$ cat config.mk
export PLATFORM = ihp-sg13g2
export DESIGN_NAME = datapath_sequencer
export DESIGN_NICKNAME = d
export VERILOG_FILES = /design/src/rtl/seq_pkg.sv /design/src/rtl/instr_decode.sv /design/src/rtl/datapath_sequencer.sv
export SDC_FILE = /design/constraint.sdc
export NUM_CORES = 1
export LEC_CHECK = 0
export BUFFER_PORTS_ARGS = -buffer_cell sg13g2_buf_2
export CORE_MARGIN = 20
export CORE_UTILIZATION = 50
export DETAILED_ROUTE_END_ITERATION = 16
export GPL_TIMING_DRIVEN = 0
export MAX_ROUTING_LAYER = Metal4
export PLACE_DENSITY = 0.74
export SYNTH_ARGS = -nofsm -noshare
export SYNTH_HDL_FRONTEND = slang
export SYNTH_SLANG_ARGS = --single-unit
$ cat constraint.sdc
create_clock -name clk -period 1.5 [get_ports clk]
set_input_delay 0.15 -clock clk [delete_from_list [all_inputs] [get_ports clk]]
set_output_delay 0.15 -clock clk [all_outputs]
set_load 0.01 [all_outputs]
$ cat src/rtl/seq_pkg.sv
// Shared definitions for the datapath sequencer: opcodes, ALU encoding,
// FSM states and trap causes.
package seq_pkg;

  localparam logic [5:0] OP_ADD  = 6'h00;
  localparam logic [5:0] OP_SUB  = 6'h01;
  localparam logic [5:0] OP_AND  = 6'h02;
  localparam logic [5:0] OP_NOR  = 6'h03;
  localparam logic [5:0] OP_OR   = 6'h04;
  localparam logic [5:0] OP_SLT  = 6'h05;
  localparam logic [5:0] OP_ADDI = 6'h06;
  localparam logic [5:0] OP_SUBI = 6'h07;
  localparam logic [5:0] OP_ANDI = 6'h08;
  localparam logic [5:0] OP_ORI  = 6'h09;
  localparam logic [5:0] OP_SLTI = 6'h0A;
  localparam logic [5:0] OP_HALT = 6'h3F;

  // ALU operation encoding, shared with the datapath
  typedef enum logic [2:0] {
    ALU_ADD = 3'd0,
    ALU_SUB = 3'd1,
    ALU_AND = 3'd2,
    ALU_NOR = 3'd3,
    ALU_OR  = 3'd4,
    ALU_SLT = 3'd5
  } alu_op_t;

  typedef enum logic [2:0] {
    S_IDLE   = 3'd0,
    S_FETCH  = 3'd1,
    S_DECODE = 3'd2,
    S_EXEC   = 3'd3,
    S_WB     = 3'd4,
    S_HALT   = 3'd5,
    S_TRAP   = 3'd6
  } state_t;

  typedef enum logic [1:0] {
    TRAP_NONE     = 2'd0,
    TRAP_ILLEGAL  = 2'd1,
    TRAP_OVERFLOW = 2'd2
  } trap_cause_t;

endpackage

$ cat src/rtl/instr_decode.sv
// Combinational instruction decoder: splits a 32-bit instruction into
// datapath controls and flags halt / illegal encodings.
module instr_decode
  import seq_pkg::*;
#(
  parameter int RF_DEPTH = 4
) (
  input  logic [31:0] instr,
  output logic [2:0]  alu_op,
  output logic        src_imm,
  output logic [4:0]  rs,
  output logic [4:0]  rt,
  output logic [4:0]  wr,
  output logic [15:0] imm,
  output logic        is_halt,
  output logic        illegal
);

  localparam logic [5:0] RF_LIMIT = 6'(RF_DEPTH);

  logic [5:0] opcode;
  logic [4:0] f_rs, f_rt, f_rd;

  assign opcode = instr[31:26];
  assign f_rs   = instr[25:21];
  assign f_rt   = instr[20:16];
  assign f_rd   = instr[15:11];

  function automatic logic reg_bad(input logic [4:0] idx);
    return {1'b0, idx} >= RF_LIMIT;
  endfunction

  always_comb begin
    alu_op  = ALU_ADD;
    src_imm = 1'b0;
    rs      = f_rs;
    rt      = 5'd0;
    wr      = 5'd0;
    imm     = instr[15:0];
    is_halt = 1'b0;
    illegal = 1'b0;
    case (opcode)
      OP_ADD, OP_SUB, OP_AND, OP_NOR, OP_OR, OP_SLT: begin
        alu_op  = opcode[2:0];
        rt      = f_rt;
        wr      = f_rd;
        illegal = reg_bad(f_rs) || reg_bad(f_rt) || reg_bad(f_rd);
      end
      OP_ADDI, OP_SUBI, OP_ANDI, OP_ORI, OP_SLTI: begin
        src_imm = 1'b1;
        wr      = f_rt;
        illegal = reg_bad(f_rs) || reg_bad(f_rt);
        case (opcode)
          OP_ADDI: alu_op = ALU_ADD;
          OP_SUBI: alu_op = ALU_SUB;
          OP_ANDI: alu_op = ALU_AND;
          OP_ORI:  alu_op = ALU_OR;
          default: alu_op = ALU_SLT;
        endcase
      end
      OP_HALT: is_halt = 1'b1;
      default: illegal = 1'b1;
    endcase
  end

endmodule

$ cat src/rtl/datapath_sequencer.sv
// Multi-cycle control sequencer: byte-wise fetch, decode, exec and write-back
// for the 32-bit register/ALU datapath, with halt and trap states.
module datapath_sequencer
  import seq_pkg::*;
#(
  parameter int PC_W     = 8,
  parameter int RF_DEPTH = 4
) (
  input  logic            clk,
  input  logic            reset,
  input  logic            start,
  output logic            imem_rd,
  output logic [PC_W-1:0] imem_addr,
  input  logic [7:0]      imem_data,
  input  logic            imem_valid,
  output logic [2:0]      alu_op,
  output logic            src_imm,
  output logic [4:0]      rs_addr,
  output logic [4:0]      rt_addr,
  output logic [4:0]      wr_addr,
  output logic [15:0]     imm,
  input  logic            alu_overflow,
  output logic            rf_we,
  output logic [PC_W-1:0] pc,
  output logic            busy,
  output logic            retire,
  output logic            halted,
  output logic [1:0]      trap_cause,
  output state_t          dbg_state
);

  state_t      state, state_nxt;
  logic [1:0]  byte_cnt;
  logic [31:0] instr;

  logic [2:0]  d_alu_op;
  logic        d_src_imm, d_halt, d_illegal;
  logic [4:0]  d_rs, d_rt, d_wr;
  logic [15:0] d_imm;

  logic fetch_acc;
  logic ovf_trap;

  instr_decode #(.RF_DEPTH(RF_DEPTH)) u_decode (
    .instr   (instr),
    .alu_op  (d_alu_op),
    .src_imm (d_src_imm),
    .rs      (d_rs),
    .rt      (d_rt),
    .wr      (d_wr),
    .imm     (d_imm),
    .is_halt (d_halt),
    .illegal (d_illegal)
  );

  // Fetch handshake: imem_rd is held through FETCH; a byte transfers on
  // any cycle where imem_rd && imem_valid, otherwise address and count hold.
  assign fetch_acc = (state == S_FETCH) && imem_valid;
  assign imem_addr = pc + PC_W'(byte_cnt);

  // Only add/sub forms can overflow; alu_op is already registered here.
  assign ovf_trap = (state == S_WB) && alu_overflow &&
                    ((alu_op == ALU_ADD) || (alu_op == ALU_SUB));

  assign busy      = (state != S_IDLE) && (state != S_HALT) && (state != S_TRAP);
  assign halted    = (state == S_HALT);
  assign dbg_state = state;

  always_comb begin
    state_nxt = state;
    imem_rd   = 1'b0;
    rf_we     = 1'b0;
    retire    = 1'b0;
    case (state)
      S_IDLE:   if (start) state_nxt = S_FETCH;
      S_FETCH: begin
        imem_rd = 1'b1;
        if (imem_valid && (byte_cnt == 2'd3)) state_nxt = S_DECODE;
      end
      S_DECODE: begin
        if (d_halt)         state_nxt = S_HALT;
        else if (d_illegal) state_nxt = S_TRAP;
        else                state_nxt = S_EXEC;
      end
      S_EXEC:   state_nxt = S_WB;
      S_WB: begin
        if (ovf_trap) begin
          state_nxt = S_TRAP;
        end else begin
          rf_we     = 1'b1;
          retire    = 1'b1;
          state_nxt = S_FETCH;
        end
      end
      default:  state_nxt = state;
    endcase
  end

  always_ff @(posedge clk) begin
    if (reset) begin
      state      <= S_IDLE;
      pc         <= '0;
      byte_cnt   <= 2'd0;
      instr      <= 32'd0;
      trap_cause <= 2'(TRAP_NONE);
      alu_op     <= 3'd0;
      src_imm    <= 1'b0;
      rs_addr    <= 5'd0;
      rt_addr    <= 5'd0;
      wr_addr    <= 5'd0;
      imm        <= 16'd0;
    end else begin
      state <= state_nxt;
      if ((state == S_IDLE) && start) byte_cnt <= 2'd0;
      if (fetch_acc) begin
        instr    <= {instr[23:0], imem_data};
        byte_cnt <= byte_cnt + 2'd1;
      end
      if ((state == S_DECODE) && (state_nxt == S_EXEC)) begin
        alu_op  <= d_alu_op;
        src_imm <= d_src_imm;
        rs_addr <= d_rs;
        rt_addr <= d_rt;
        wr_addr <= d_wr;
        imm     <= d_imm;
      end
      if ((state == S_DECODE) && !d_halt && d_illegal) trap_cause <= 2'(TRAP_ILLEGAL);
      if (ovf_trap) trap_cause <= 2'(TRAP_OVERFLOW);
      if (retire) pc <= pc + PC_W'(4);
    end
  end

endmodule

==> results.sh, run 1 <==
export IMPL_status="complete, but fails checks"
export IMPL_violations="max-fanout violations"
export IMPL_yosysSeqAreaShare=0.568
export IMPL_cts_made_buffers=17
export IMPL_htree_levels=4
export IMPL_worstPathRequired_ns=1.71
export IMPL_routed_wl_um=15200
export IMPL_seqPwrFrac=0.658
export IMPL_io_pins=74
export IMPL_avgSynthCellArea_um2=16.6
export IMPL_holdWs_ns=0.0541
export IMPL_tightest_slew_ns=0.241
export IMPL_cts_buffer_depth=2
export IMPL_grt_overflow=0
export IMPL_cts_sinks=80
export IMPL_core_rowCount=30
export IMPL_num_vias=3464
export IMPL_finalCriticalPeriod_ns=1.44
export IMPL_hp_class="input pin to flip-flop"
export IMPL_cts_tree="done"
export IMPL_path_clk_slew_ns=0.03
export IMPL_crit_type="flip-flop to flip-flop"
export IMPL_reg2regPathDepth=9
export IMPL_grt_first_pass_wirelength_um=23500
export IMPL_ir_worst_vdd_v=0.00786
export IMPL_place_congestion=0.658
export IMPL_cp_buffers_inverters=4
export IMPL_grt_max_degree=17
export IMPL_arrival_ns=1.65
export IMPL_leakagePower_nw=313
export IMPL_hold_violations=0
export IMPL_intPower_mw=3.77
export IMPL_grt_pass1_vias=3601
export IMPL_maxCapViolCount=0
export IMPL_critical_path_cell_chain="buf_2, nor2_1, and2_1, and2_1, buf_1, buf_1, buf_1, nand2_1, a21oi_1"
export IMPL_fillers=658
export IMPL_antenna_cells=0
export IMPL_syn_area_um2=6900
export IMPL_setup_viol=0
export IMPL_hold_path_cell_count=4
export IMPL_path_max_fanout=8
export IMPL_track_usage=0.120
export IMPL_final_layout_size_suffix_gt1_frac=0.192
export IMPL_taps=0
export IMPL_synth_seq_cells=80
export IMPL_vias_per_cell=5.51
export IMPL_start_kind="flip-flop"
export IMPL_p_sw_mw=0.653
export IMPL_antenna_found_initial=0
export IMPL_synth_distinct_cells=32
export IMPL_route_detailed_drc=0
export IMPL_cts_root_buffer="buf_4"
export IMPL_first_pass_iters=4
export IMPL_drv_fanout=1
export IMPL_setup_tns_ns=0
export IMPL_synth_top_area_frac=0.568
export IMPL_die_area_um2=24800
export IMPL_crit_family="buffers and inverters"
export IMPL_synth_top_cell_by_area="dfrbpq_1"
export IMPL_critical_path_most_common_cell="buf_1"
export IMPL_synthTopCellsByArea="dfrbpq_1, a21oi_1, nand2_1"
export IMPL_rsz0062_at_grt="yes"
export IMPL_nets=644
export IMPL_syn_to_final_growth_pct=31.6
export IMPL_fin_crit_sh=0.962
export IMPL_critical_path_max_stage_delay_ns=0.18
export IMPL_skew_ns=0.00981
export IMPL_metal2Wirelength_um=8060
export IMPL_synthFlopType="dfrbpq_1"
export IMPL_routedWlPerCell_um=24.2
export IMPL_start_util=0.520
export IMPL_p_sw_frac=0.147
export IMPL_drtIter0Drc=189
export IMPL_finalPower_mw=4.43
export IMPL_clock_latency_ns=0.34
export IMPL_dp_hpwl_um=12000
export IMPL_fmax_mhz=693
export IMPL_clock_power_share=0.301
export IMPL_postSynthCellCount=415
export IMPL_wl_metal4_um=636
export IMPL_end_kind="flip-flop"
export IMPL_die_x_um=157
export IMPL_worst_path_stages=9
export IMPL_relSlewSlack=0.904
export IMPL_die_h_um=157
export IMPL_drv_slew=0
export IMPL_p_comb_frac=0.041
export IMPL_wl_metal3_um=6490
export IMPL_core_um2=13300
export IMPL_yosys_warnings=1
export IMPL_drtAntennaViolNets=0
export IMPL_io_buffers=71
export IMPL_power_density_nw_per_um2=488
export IMPL_cp_slowest_cell="dfrbpq_1"
==> layout make-up <==
type	count	area, um2	share of cell area
plain buffers	38	343	0.0378
clock buffers	17	392	0.0432
inverters	5	27.2	0.00300
multi-input cells	290	2620	0.288
flip-flops and latches	80	3920	0.432
tie cells	82	595	0.0656
repair buffers	117	1180	0.130
==> placed cells by master, fill, tap and decap left out, drive strengths merged <==
cell         Yosys  routed
nand3b           2       2
nor2            20      20
and2            18      18
xor2             2       2
nand2b           4       4
o21ai           33      33
dfrbpq          80      80
buf             38     164
nor4             3       3
nand2           74      74
a221oi           3       3
tiehi            1      80
nand4            2       2
nor2b            5       5
tielo            1       2
nor3            10      10
dlygate4sd3      0       8
or4              2       2
xnor2            3       3
mux2             2       2
a21o             1       1
or2              4       4
inv              5       5
nand3           30      30
a22oi            6       6
a21oi           64      64
or3              2       2
==> power by group through the flow <==
stage	Combinational, mW	Clock [mW]	Sequential [mW]
2_1_floorplan	0.0922	0	2.94
3_3_place_gp	0.136	0	2.94
3_5_place_dp	0.153	0	2.94
4_1_cts	0.170	1.36	2.91
5_1_grt	0.202	1.45	2.91
6_report	0.183	1.33	2.91
==> state kept, by name, summed over array words and instances (netlist names) <==
| name | flops |
|---|---|
| alu_op | 3 |
| trap_cause | 2 |
| dbg_state | 3 |
| rt_addr | 5 |
| instr | 32 |
| wr_addr | 5 |
| src_imm | 1 |
| imm | 16 |
| pc | 6 |
| byte_cnt | 2 |
| rs_addr | 5 |
==> cell families after synthesis <==
family / Yosys count / synth area share
XOR/XNOR: 5 / 0.0105
buffers and inverters: 43 / 0.0523
AND/OR/NAND/NOR: 176 / 0.216
AO/OA/AOI/OAI: 107 / 0.146
other: 2 / 0.00210
multiplexers: 2 / 0.00526
flip-flops: 80 / 0.568
==> synthesized netlist by cell type (all sizes together) (4+ instances only) <==
master / count
o21ai: 33
dfrbpq: 80
nor3: 10
nor2b: 5
inv: 5
or2: 4
nor2: 20
and2: 18
nand2: 74
nand2b: 4
a21oi: 64
buf: 38
a22oi: 6
nand3: 30
==> stage by stage <==
| step | cells | util | setup WS [ns] | cell area (um2) |
|---|---|---|---|---|
| detailed placement | 595 | 0.628 | -0.383 | 8340 |
| global route | 629 | 0.683 | -0.0268 | 9080 |
| global placement | 566 | 0.612 | 0.123 | 8120 |
| CTS | 625 | 0.674 | 0.00582 | 8950 |
| finish | 629 | 0.683 | 0.0574 | 9080 |
| floorplan | 495 | - | 0.355 | 7480 |
==> path summary, 6_finish.rpt <==
check	startpoint	endpoint	slack, ns
worst min-delay path	reset	alu_op[1]	0.05
worst min register to register	rs_addr[4]	rs_addr[4]	0.27
worst max-delay path	dbg_state[1]	instr[14]	0.06
worst max register to register	dbg_state[1]	instr[14]	0.06
==> worst reg2reg max path, stage by stage, from the launching register on <==
cell and delay [ns]:
dfrbpq_1 0.18, buf_2 0.12, nor2_1 0.16, and2_1 0.15, and2_1 0.09, buf_1 0.14
buf_1 0.13, buf_1 0.17, nand2_1 0.10, a21oi_1 0.08
==> what timing repair did <==
action                                  CTS  global route
resized for setup                        15            21
gates cloned                              0             0
pin swaps                                 4             7
setup buffers                             5             4
endpoints found under the setup margin   26            47
hold endpoints to repair                  8             0
hold buffers                              8             0
==> metal layers <==
metal   GRT usage  part of all wire
Metal2      0.219              0.53
Metal3      0.132              0.43
Metal4    0.00506             0.042
Metal5          -                 0
Power figures use the tool's default switching activity.
==> run 2, diff against run 1 <==
--- a/config.mk
+++ b/config.mk
@@ -5,13 +5,14 @@
 export SDC_FILE = /design/constraint.sdc
 export NUM_CORES = 1
 export LEC_CHECK = 0
+export ABC_AREA = 1
 export BUFFER_PORTS_ARGS = -buffer_cell sg13g2_buf_2
 export CORE_MARGIN = 20
 export CORE_UTILIZATION = 50
 export DETAILED_ROUTE_END_ITERATION = 16
 export GPL_TIMING_DRIVEN = 0
 export MAX_ROUTING_LAYER = Metal4
-export PLACE_DENSITY = 0.74
+export PLACE_DENSITY = 0.75
 export SYNTH_ARGS = -nofsm -noshare
 export SYNTH_HDL_FRONTEND = slang
 export SYNTH_SLANG_ARGS = --single-unit
==> run 2 against run 1 <==
  * The flow finishes with violations (max-fanout violations, negative setup slack)
  * Register-to-register slack worse by 0.37 ns
  * Wire length rose by 5.4%
  * Hold slack worse by 0.031 ns
  * Sequential share of layout area decreased by 2.0 points
  * Critical path depth is 7 higher
  * Critical path type unchanged
==> results.sh, run 2 <==
export IMPL_status="complete, but fails checks"
export IMPL_violations="max-fanout violations, negative setup slack"
export IMPL_path_clk_slew_ns=0.04
export IMPL_fin_crit_sh=1.21
export IMPL_cts_made_buffers=17
export IMPL_crit_type="flip-flop to flip-flop"
export IMPL_io_buffers=71
export IMPL_place_congestion=0.606
export IMPL_start_util=0.516
export IMPL_place_area_um2=8190
export IMPL_start_kind="flip-flop"
export IMPL_syn_area_um2=6790
export IMPL_power_density_nw_per_um2=489
export IMPL_synth_top_cell_by_area="dfrbpq_1"
export IMPL_maxCapViolCount=0
export IMPL_taps=0
export IMPL_drtIter0Drc=270
export IMPL_synth_distinct_cells=28
export IMPL_htree_levels=4
export IMPL_postSynthCellCount=429
export IMPL_seqPwrFrac=0.639
export IMPL_worstPathRequired_ns=1.71
export IMPL_synth_mux_area_frac=0
export IMPL_cts_buffer_depth=2
export IMPL_tightest_slew_ns=0.262
export IMPL_cts_tree="done"
export IMPL_p_sw_mw=0.790
export IMPL_yosys_warnings=1
export IMPL_drv_slew=0
export IMPL_synth_comb_area_leader="simple AND/OR/NAND/NOR gates"
export IMPL_track_usage=0.122
export IMPL_top_register="instr"
export IMPL_end_kind="flip-flop"
export IMPL_synth_seq_cells=80
export IMPL_setup_viol=35
export IMPL_fin_area_um2=9570
export IMPL_layout_common_cells="buf_1, buf_2, tiehi"
export IMPL_die_x_um=157
export IMPL_ir_worst_vdd_v=0.0102
export IMPL_nets=700
export IMPL_routedWlPerCell_um=23.4
export IMPL_dp_hpwl_um=10800
export IMPL_drtAntennaViolNets=0
export IMPL_cts_sinks=80
export IMPL_p_comb_frac=0.074
export IMPL_hp_class="input pin to flip-flop"
export IMPL_finalCriticalPeriod_ns=1.81
export IMPL_fillers=577
export IMPL_hold_violations=0
export IMPL_fmax_mhz=553
export IMPL_reg2regPathDepth=16
export IMPL_setup_slack_ns=-0.309
export IMPL_yosysSeqAreaShare=0.577
export IMPL_grt_overflow=0
export IMPL_r2r_slack_ns=-0.31
export IMPL_drv_fanout=1
export IMPL_num_vias=3674
export IMPL_grt_pass1_vias=3779
export IMPL_antenna_cells=0
export IMPL_syn_to_final_growth_pct=40.9
export IMPL_synthFlopType="dfrbpq_1"
export IMPL_io_pins=74
export IMPL_largest_reg_flops=32
export IMPL_die_area_um2=24500
export IMPL_finalPower_mw=4.68
export IMPL_largest_registers="instr x32, imm x16, pc x6"
export IMPL_routed_wl_um=16000
export IMPL_synthSimpleGateAreaFrac=0.229
export IMPL_leakagePower_nw=296
export IMPL_synth_xor_area_frac=0.00214
export IMPL_relSlewSlack=0.896
export IMPL_cts_root_buffer="buf_4"
export IMPL_synth_top_area_frac=0.577
export IMPL_skew_ns=0.00538
export IMPL_clock_power_share=0.287
export IMPL_route_detailed_drc=0
export IMPL_p_sw_frac=0.169
export IMPL_clock_latency_ns=0.34
export IMPL_holdWs_ns=0.0228
export IMPL_yosys_top_cells_count="dfrbpq_1, nor2_1, nand2_1"
export IMPL_yosysMostFrequentCell="dfrbpq_1"
export IMPL_antenna_found_initial=0
export IMPL_layout_commonest_cell="buf_1"
export IMPL_first_pass_iters=4
export IMPL_intPower_mw=3.89
export IMPL_core_um2=13200
export IMPL_grt_max_degree=17
export IMPL_vias_per_cell=5.36
export IMPL_avgSynthCellArea_um2=15.8
export IMPL_synth_compound_area_frac=0.113
export IMPL_rsz0062_at_grt="yes"
export IMPL_die_h_um=157
export IMPL_hold_path_cell_count=3
export IMPL_core_rowCount=30
export IMPL_path_max_fanout=8
export IMPL_final_layout_size_suffix_gt1_frac=0.273
export IMPL_arrival_ns=2.02
export IMPL_grt_first_pass_wirelength_um=24000
export IMPL_synthTopCellsByArea="dfrbpq_1, nor2_1, a21oi_1"
## run 2: changes by cell type after synthesis, sizes merged, moves of 7 or more
cell and change:
buf -7, nand2 -25, and3 +10, and2 -18, nor2 +50, a21oi -20, inv +39
## run 2: worst paths after layout
check	from	to
max	instr[31]	rs_addr[0]
min reg2reg	wr_addr[3]	wr_addr[3]
max reg2reg	instr[31]	rs_addr[0]
min	imem_data[7]	instr[7]
## run 2: kinds of logic after synthesis
group,after synthesis
other cells,2
compound gates,83
simple gates,188
buf+inv,75
xor+xnor,1
flops,80
## run 2: power groups by stage
stage	sequential, mW	clock [mW]	combinational (mW)
detailed placement	3.02	0	0.238
global placement	3.01	0	0.223
floorplan	3.01	0	0.162
CTS	2.99	1.37	0.318
global route	2.99	1.45	0.386
finish	2.99	1.34	0.346
## run 2: per-layer routing
metal | track usage | share of wire | wire length [um] | vias to the layer above
Metal5 | - | 0 | 0 | -
Metal4 | 0.00399 | 0.056 | 896 | 0
Metal3 | 0.129 | 0.40 | 6340 | 155
Metal2 | 0.230 | 0.55 | 8780 | 1628
Metal1 | - | - | - | 1891
## run 2: repair_timing
item | CTS | global route
pin swaps | 30 | 30
gates resized for setup | 55 | 55
hold buffers | 1 | 0
setup buffers | 50 | 28
hold endpoints to repair | 1 | 0
endpoints found under the setup margin | 46 | 62
## run 2: area by class of cell
class / instances / area (um2) / share of cell area
sequential: 80 / 3940 / 0.411
multi-input combinational: 272 / 2530 / 0.264
timing repair buffer: 159 / 1560 / 0.163
tie: 82 / 595 / 0.0622
clock buffer: 17 / 392 / 0.0410
buffer: 31 / 281 / 0.0294
inverter: 44 / 274 / 0.0286
## run 2: metrics by stage
step / setup TNS [ns] / setup WS, ns / util / instances
2_1_floorplan: 0 / 0.151 / - / 509
3_3_place_gp: -4.11 / -0.176 / 0.609 / 580
3_5_place_dp: -11.19 / -0.431 / 0.622 / 604
4_1_cts: -0.996 / -0.0495 / 0.700 / 670
5_1_grt: -12.23 / -0.393 / 0.726 / 685
6_report: -9.59 / -0.309 / 0.726 / 685
## run 2: critical path, stage by stage, from the launching register on
cell	delay [ns]
dfrbpq_2	0.21
nor2_2	0.06
buf_1	0.07
nand3_1	0.08
nand2_2	0.14
o21ai_1	0.10
nand2_2	0.12
inv_2	0.04
nand4_1	0.18
a21oi_2	0.18
buf_8	0.11
nand2_2	0.09
inv_4	0.06
buf_8	0.08
buf_16	0.07
nor2_1	0.03
nor2_1	0.06
==> run 3, diff against run 2 <==
--- a/config.mk
+++ b/config.mk
@@ -8,11 +8,12 @@
 export ABC_AREA = 1
 export BUFFER_PORTS_ARGS = -buffer_cell sg13g2_buf_2
 export CORE_MARGIN = 20
-export CORE_UTILIZATION = 50
+export CORE_UTILIZATION = 56
 export DETAILED_ROUTE_END_ITERATION = 16
 export GPL_TIMING_DRIVEN = 0
 export MAX_ROUTING_LAYER = Metal4
-export PLACE_DENSITY = 0.75
+export PLACE_DENSITY = 0.8
 export SYNTH_ARGS = -nofsm -noshare
 export SYNTH_HDL_FRONTEND = slang
+export SYNTH_HIERARCHICAL = 1
 export SYNTH_SLANG_ARGS = --single-unit
==> run 3 against run 2 <==
  * The flow still finishes with violations (max-fanout violations, negative setup slack)
  * Clock-buffer cell count up 12
  * Die area up 4.2%
  * Via count up 14%
  * Combinational power up 32%
  * Hold slack better by 0.0063 ns
  * Final area up 13%
  * Power up 5.1%
  * Critical path type unchanged
==> results.sh, run 3 <==
export IMPL_io_buffers=71
export IMPL_finalPower_mw=4.92
export IMPL_yosys_top_cells_count="dfrbpq_1, inv_1, nand2_1"
export IMPL_cts_sinks=80
export IMPL_taps=0
export IMPL_crit_family="buffers and inverters"
export IMPL_hold_violations=0
export IMPL_worstPathRequired_ns=1.70
export IMPL_fin_area_um2=10800
export IMPL_syn_to_final_growth_pct=34.9
export IMPL_route_detailed_drc=0
export IMPL_synth_distinct_cells=30
export IMPL_dp_cells=722
export IMPL_routedWlPerCell_um=20.8
export IMPL_drtAntennaViolNets=0
export IMPL_critical_path_most_common_cell="buf_1"
export IMPL_final_layout_size_suffix_gt1_frac=0.266
export IMPL_tightest_slew_ns=0.248
export IMPL_grt_first_pass_wirelength_um=25800
export IMPL_layout_common_cells="buf_1, buf_2, tiehi"
export IMPL_cp_slowest_cell="dfrbpq_2"
export IMPL_core_um2=13600
export IMPL_first_pass_iters=4
export IMPL_path_clk_slew_ns=0.04
export IMPL_critical_path_max_stage_delay_ns=0.21
export IMPL_start_util=0.593
export IMPL_antenna_found_initial=0
export IMPL_critical_path_cell_chain="nor3_2, buf_1, nand2_2, buf_2, nor2b_1, nor3_2, nand3_1, nor2_1, nand2_1, nand2_1, inv_1, nor2_2, buf_1, buf_1, buf_1, buf_1, buf_1, buf_1, buf_1, buf_1, buf_1, buf_1, nor2_1"
export IMPL_postSynthCellCount=544
export IMPL_start_kind="flip-flop"
export IMPL_synthFlopType="dfrbpq_1"
export IMPL_cp_buffers_inverters=13
export IMPL_synth_top_area_frac=0.488
export IMPL_grt_max_degree=17
export IMPL_grt_pass1_vias=4102
export IMPL_io_pins=74
export IMPL_intPower_mw=4.05
export IMPL_hold_start="imem_data[0]"
export IMPL_worst_path_stages=23
export IMPL_syn_area_um2=8040
export IMPL_htree_levels=4
export IMPL_dp_hpwl_um=11900
export IMPL_hp_class="input pin to flip-flop"
export IMPL_power_density_nw_per_um2=454
export IMPL_relSlewSlack=0.901
export IMPL_reg2regPathDepth=23
export IMPL_layout_commonest_cell="buf_1"
export IMPL_cts_root_buffer="buf_4"
export IMPL_drv_fanout=1
export IMPL_drtIter0Drc=232
export IMPL_metal2Wirelength_um=9040
export IMPL_finalNonFillerCells=804
export IMPL_p_sw_frac=0.177
export IMPL_clock_latency_ns=0.33
export IMPL_crit_type="flip-flop to flip-flop"
export IMPL_maxCapViolCount=0
export IMPL_path_max_fanout=4
export IMPL_largest_reg_flops=32
export IMPL_final_util=0.800
export IMPL_yosysMostFrequentCell="dfrbpq_1"
export IMPL_wl_metal3_um=6490
export IMPL_die_h_um=160
export IMPL_synth_seq_cells=80
export IMPL_critical_path_startpoint="instr[30]"
export IMPL_worstReg2RegStart="instr[30]"
export IMPL_regArea_um2=3930
export IMPL_finalCriticalPeriod_ns=2.01
export IMPL_arrival_ns=2.21
export IMPL_skew_ns=0.00571
export IMPL_synthTopCellsByArea="dfrbpq_1, nand2_1, nand2b_2"
export IMPL_wl_metal4_um=1160
export IMPL_yosys_warnings=4
export IMPL_multi_input_area_um2=3190
export IMPL_seqPwrFrac=0.609
export IMPL_hold_path_cell_count=3
export IMPL_fmax_mhz=497
export IMPL_place_area_um2=9480
export IMPL_cts_made_buffers=17
export IMPL_yosysSeqAreaShare=0.488
export IMPL_vias_per_cell=5.20
export IMPL_place_ws_ns=-0.956
export IMPL_die_area_um2=25500
export IMPL_end_kind="flip-flop"
export IMPL_top_register="instr"
export IMPL_die_x_um=160
export IMPL_routed_wl_um=16700
export IMPL_status="complete, but fails checks"
export IMPL_setup_slack_ns=-0.512
export IMPL_num_vias=4177
export IMPL_antenna_cells=0
export IMPL_core_rowCount=30
export IMPL_drv_slew=0
export IMPL_track_usage=0.120
export IMPL_avgSynthCellArea_um2=14.8
export IMPL_nets=807
export IMPL_leakagePower_nw=256
export IMPL_violations="max-fanout violations, negative setup slack"
export IMPL_setup_tns_ns=-16.23
export IMPL_largest_registers="instr x32, imm x16, pc x6"
export IMPL_p_comb_frac=0.092
export IMPL_clock_power_share=0.299
export IMPL_synth_top_cell_by_area="dfrbpq_1"
export IMPL_cts_buffer_depth=2
export IMPL_p_sw_mw=0.872
export IMPL_fillers=545
export IMPL_holdWs_ns=0.0292
export IMPL_setup_viol=47
export IMPL_grt_overflow=0
export IMPL_fin_crit_sh=1.34
export IMPL_ir_worst_vdd_v=0.0107
export IMPL_rsz0062_at_grt="yes"
export IMPL_cts_tree="done"
export IMPL_place_congestion=0.627
run 3: cell families after synthesis:
| logic type | after synthesis | synth area share |
|---|---|---|
| and+or+nand+nor | 242 | 0.295 |
| buffers and inverters | 137 | 0.119 |
| AOI/OAI and AO/OA | 82 | 0.0946 |
| DFF | 80 | 0.488 |
| other | 2 | 0.00181 |
| xor gates and xnor gates | 1 | 0.00181 |
run 3: layer usage:
layer   global-route usage  vias to the layer above  share of wire
Metal4             0.00617                        0          0.070
Metal3               0.119                      173           0.39
Metal2               0.236                     1832           0.54
Metal1                   -                     2172              -
Metal5                   -                        -              0
run 3: worst paths after layout:
| check | endpoint | slack, ns |
|---|---|---|
| min | instr[0] | 0.03 |
| max reg2reg | dbg_state[2] | -0.51 |
| min reg2reg | instr[18] | 0.30 |
| max | dbg_state[2] | -0.51 |
run 3: final cells by class:
type,instances,area share
timing repair buffer,152,0.151
buffer,56,0.0521
tie,82,0.0549
multi-input combinational,325,0.294
sequential,80,0.362
inverter,80,0.0412
clock buffer,29,0.0442
run 3: power groups by stage:
stage | clock, mW | sequential [mW] | combinational, mW
after global routing | 1.58 | 3.00 | 0.496
after detailed placement | 0 | 3.03 | 0.347
after floorplan | 0 | 3.02 | 0.250
final | 1.47 | 3.00 | 0.455
after global placement | 0 | 3.02 | 0.320
after CTS | 1.49 | 2.99 | 0.431
run 3: worst register-to-register path: stages, from the launching register on:
cell      delay (ns)
dfrbpq_2        0.21
nor3_2          0.12
buf_1           0.10
nand2_2         0.07
buf_2           0.11
nor2b_1         0.13
nor3_2          0.06
nand3_1         0.08
nor2_1          0.06
nand2_1         0.04
nand2_1         0.06
inv_1           0.06
nor2_2          0.04
buf_1           0.08
buf_1           0.07
buf_1           0.06
buf_1           0.06
buf_1           0.07
buf_1           0.08
buf_1           0.07
buf_1           0.06
buf_1           0.06
buf_1           0.07
nor2_1          0.07
run 3: repair_timing:
action                                  in CTS  in global routing
hold buffers                                 6                  0
setup buffers                               37                 12
resized for setup                           43                 12
endpoints found under the setup margin      35                 51
endpoints found under the hold margin        6                  0
pin swaps                                    7                  3
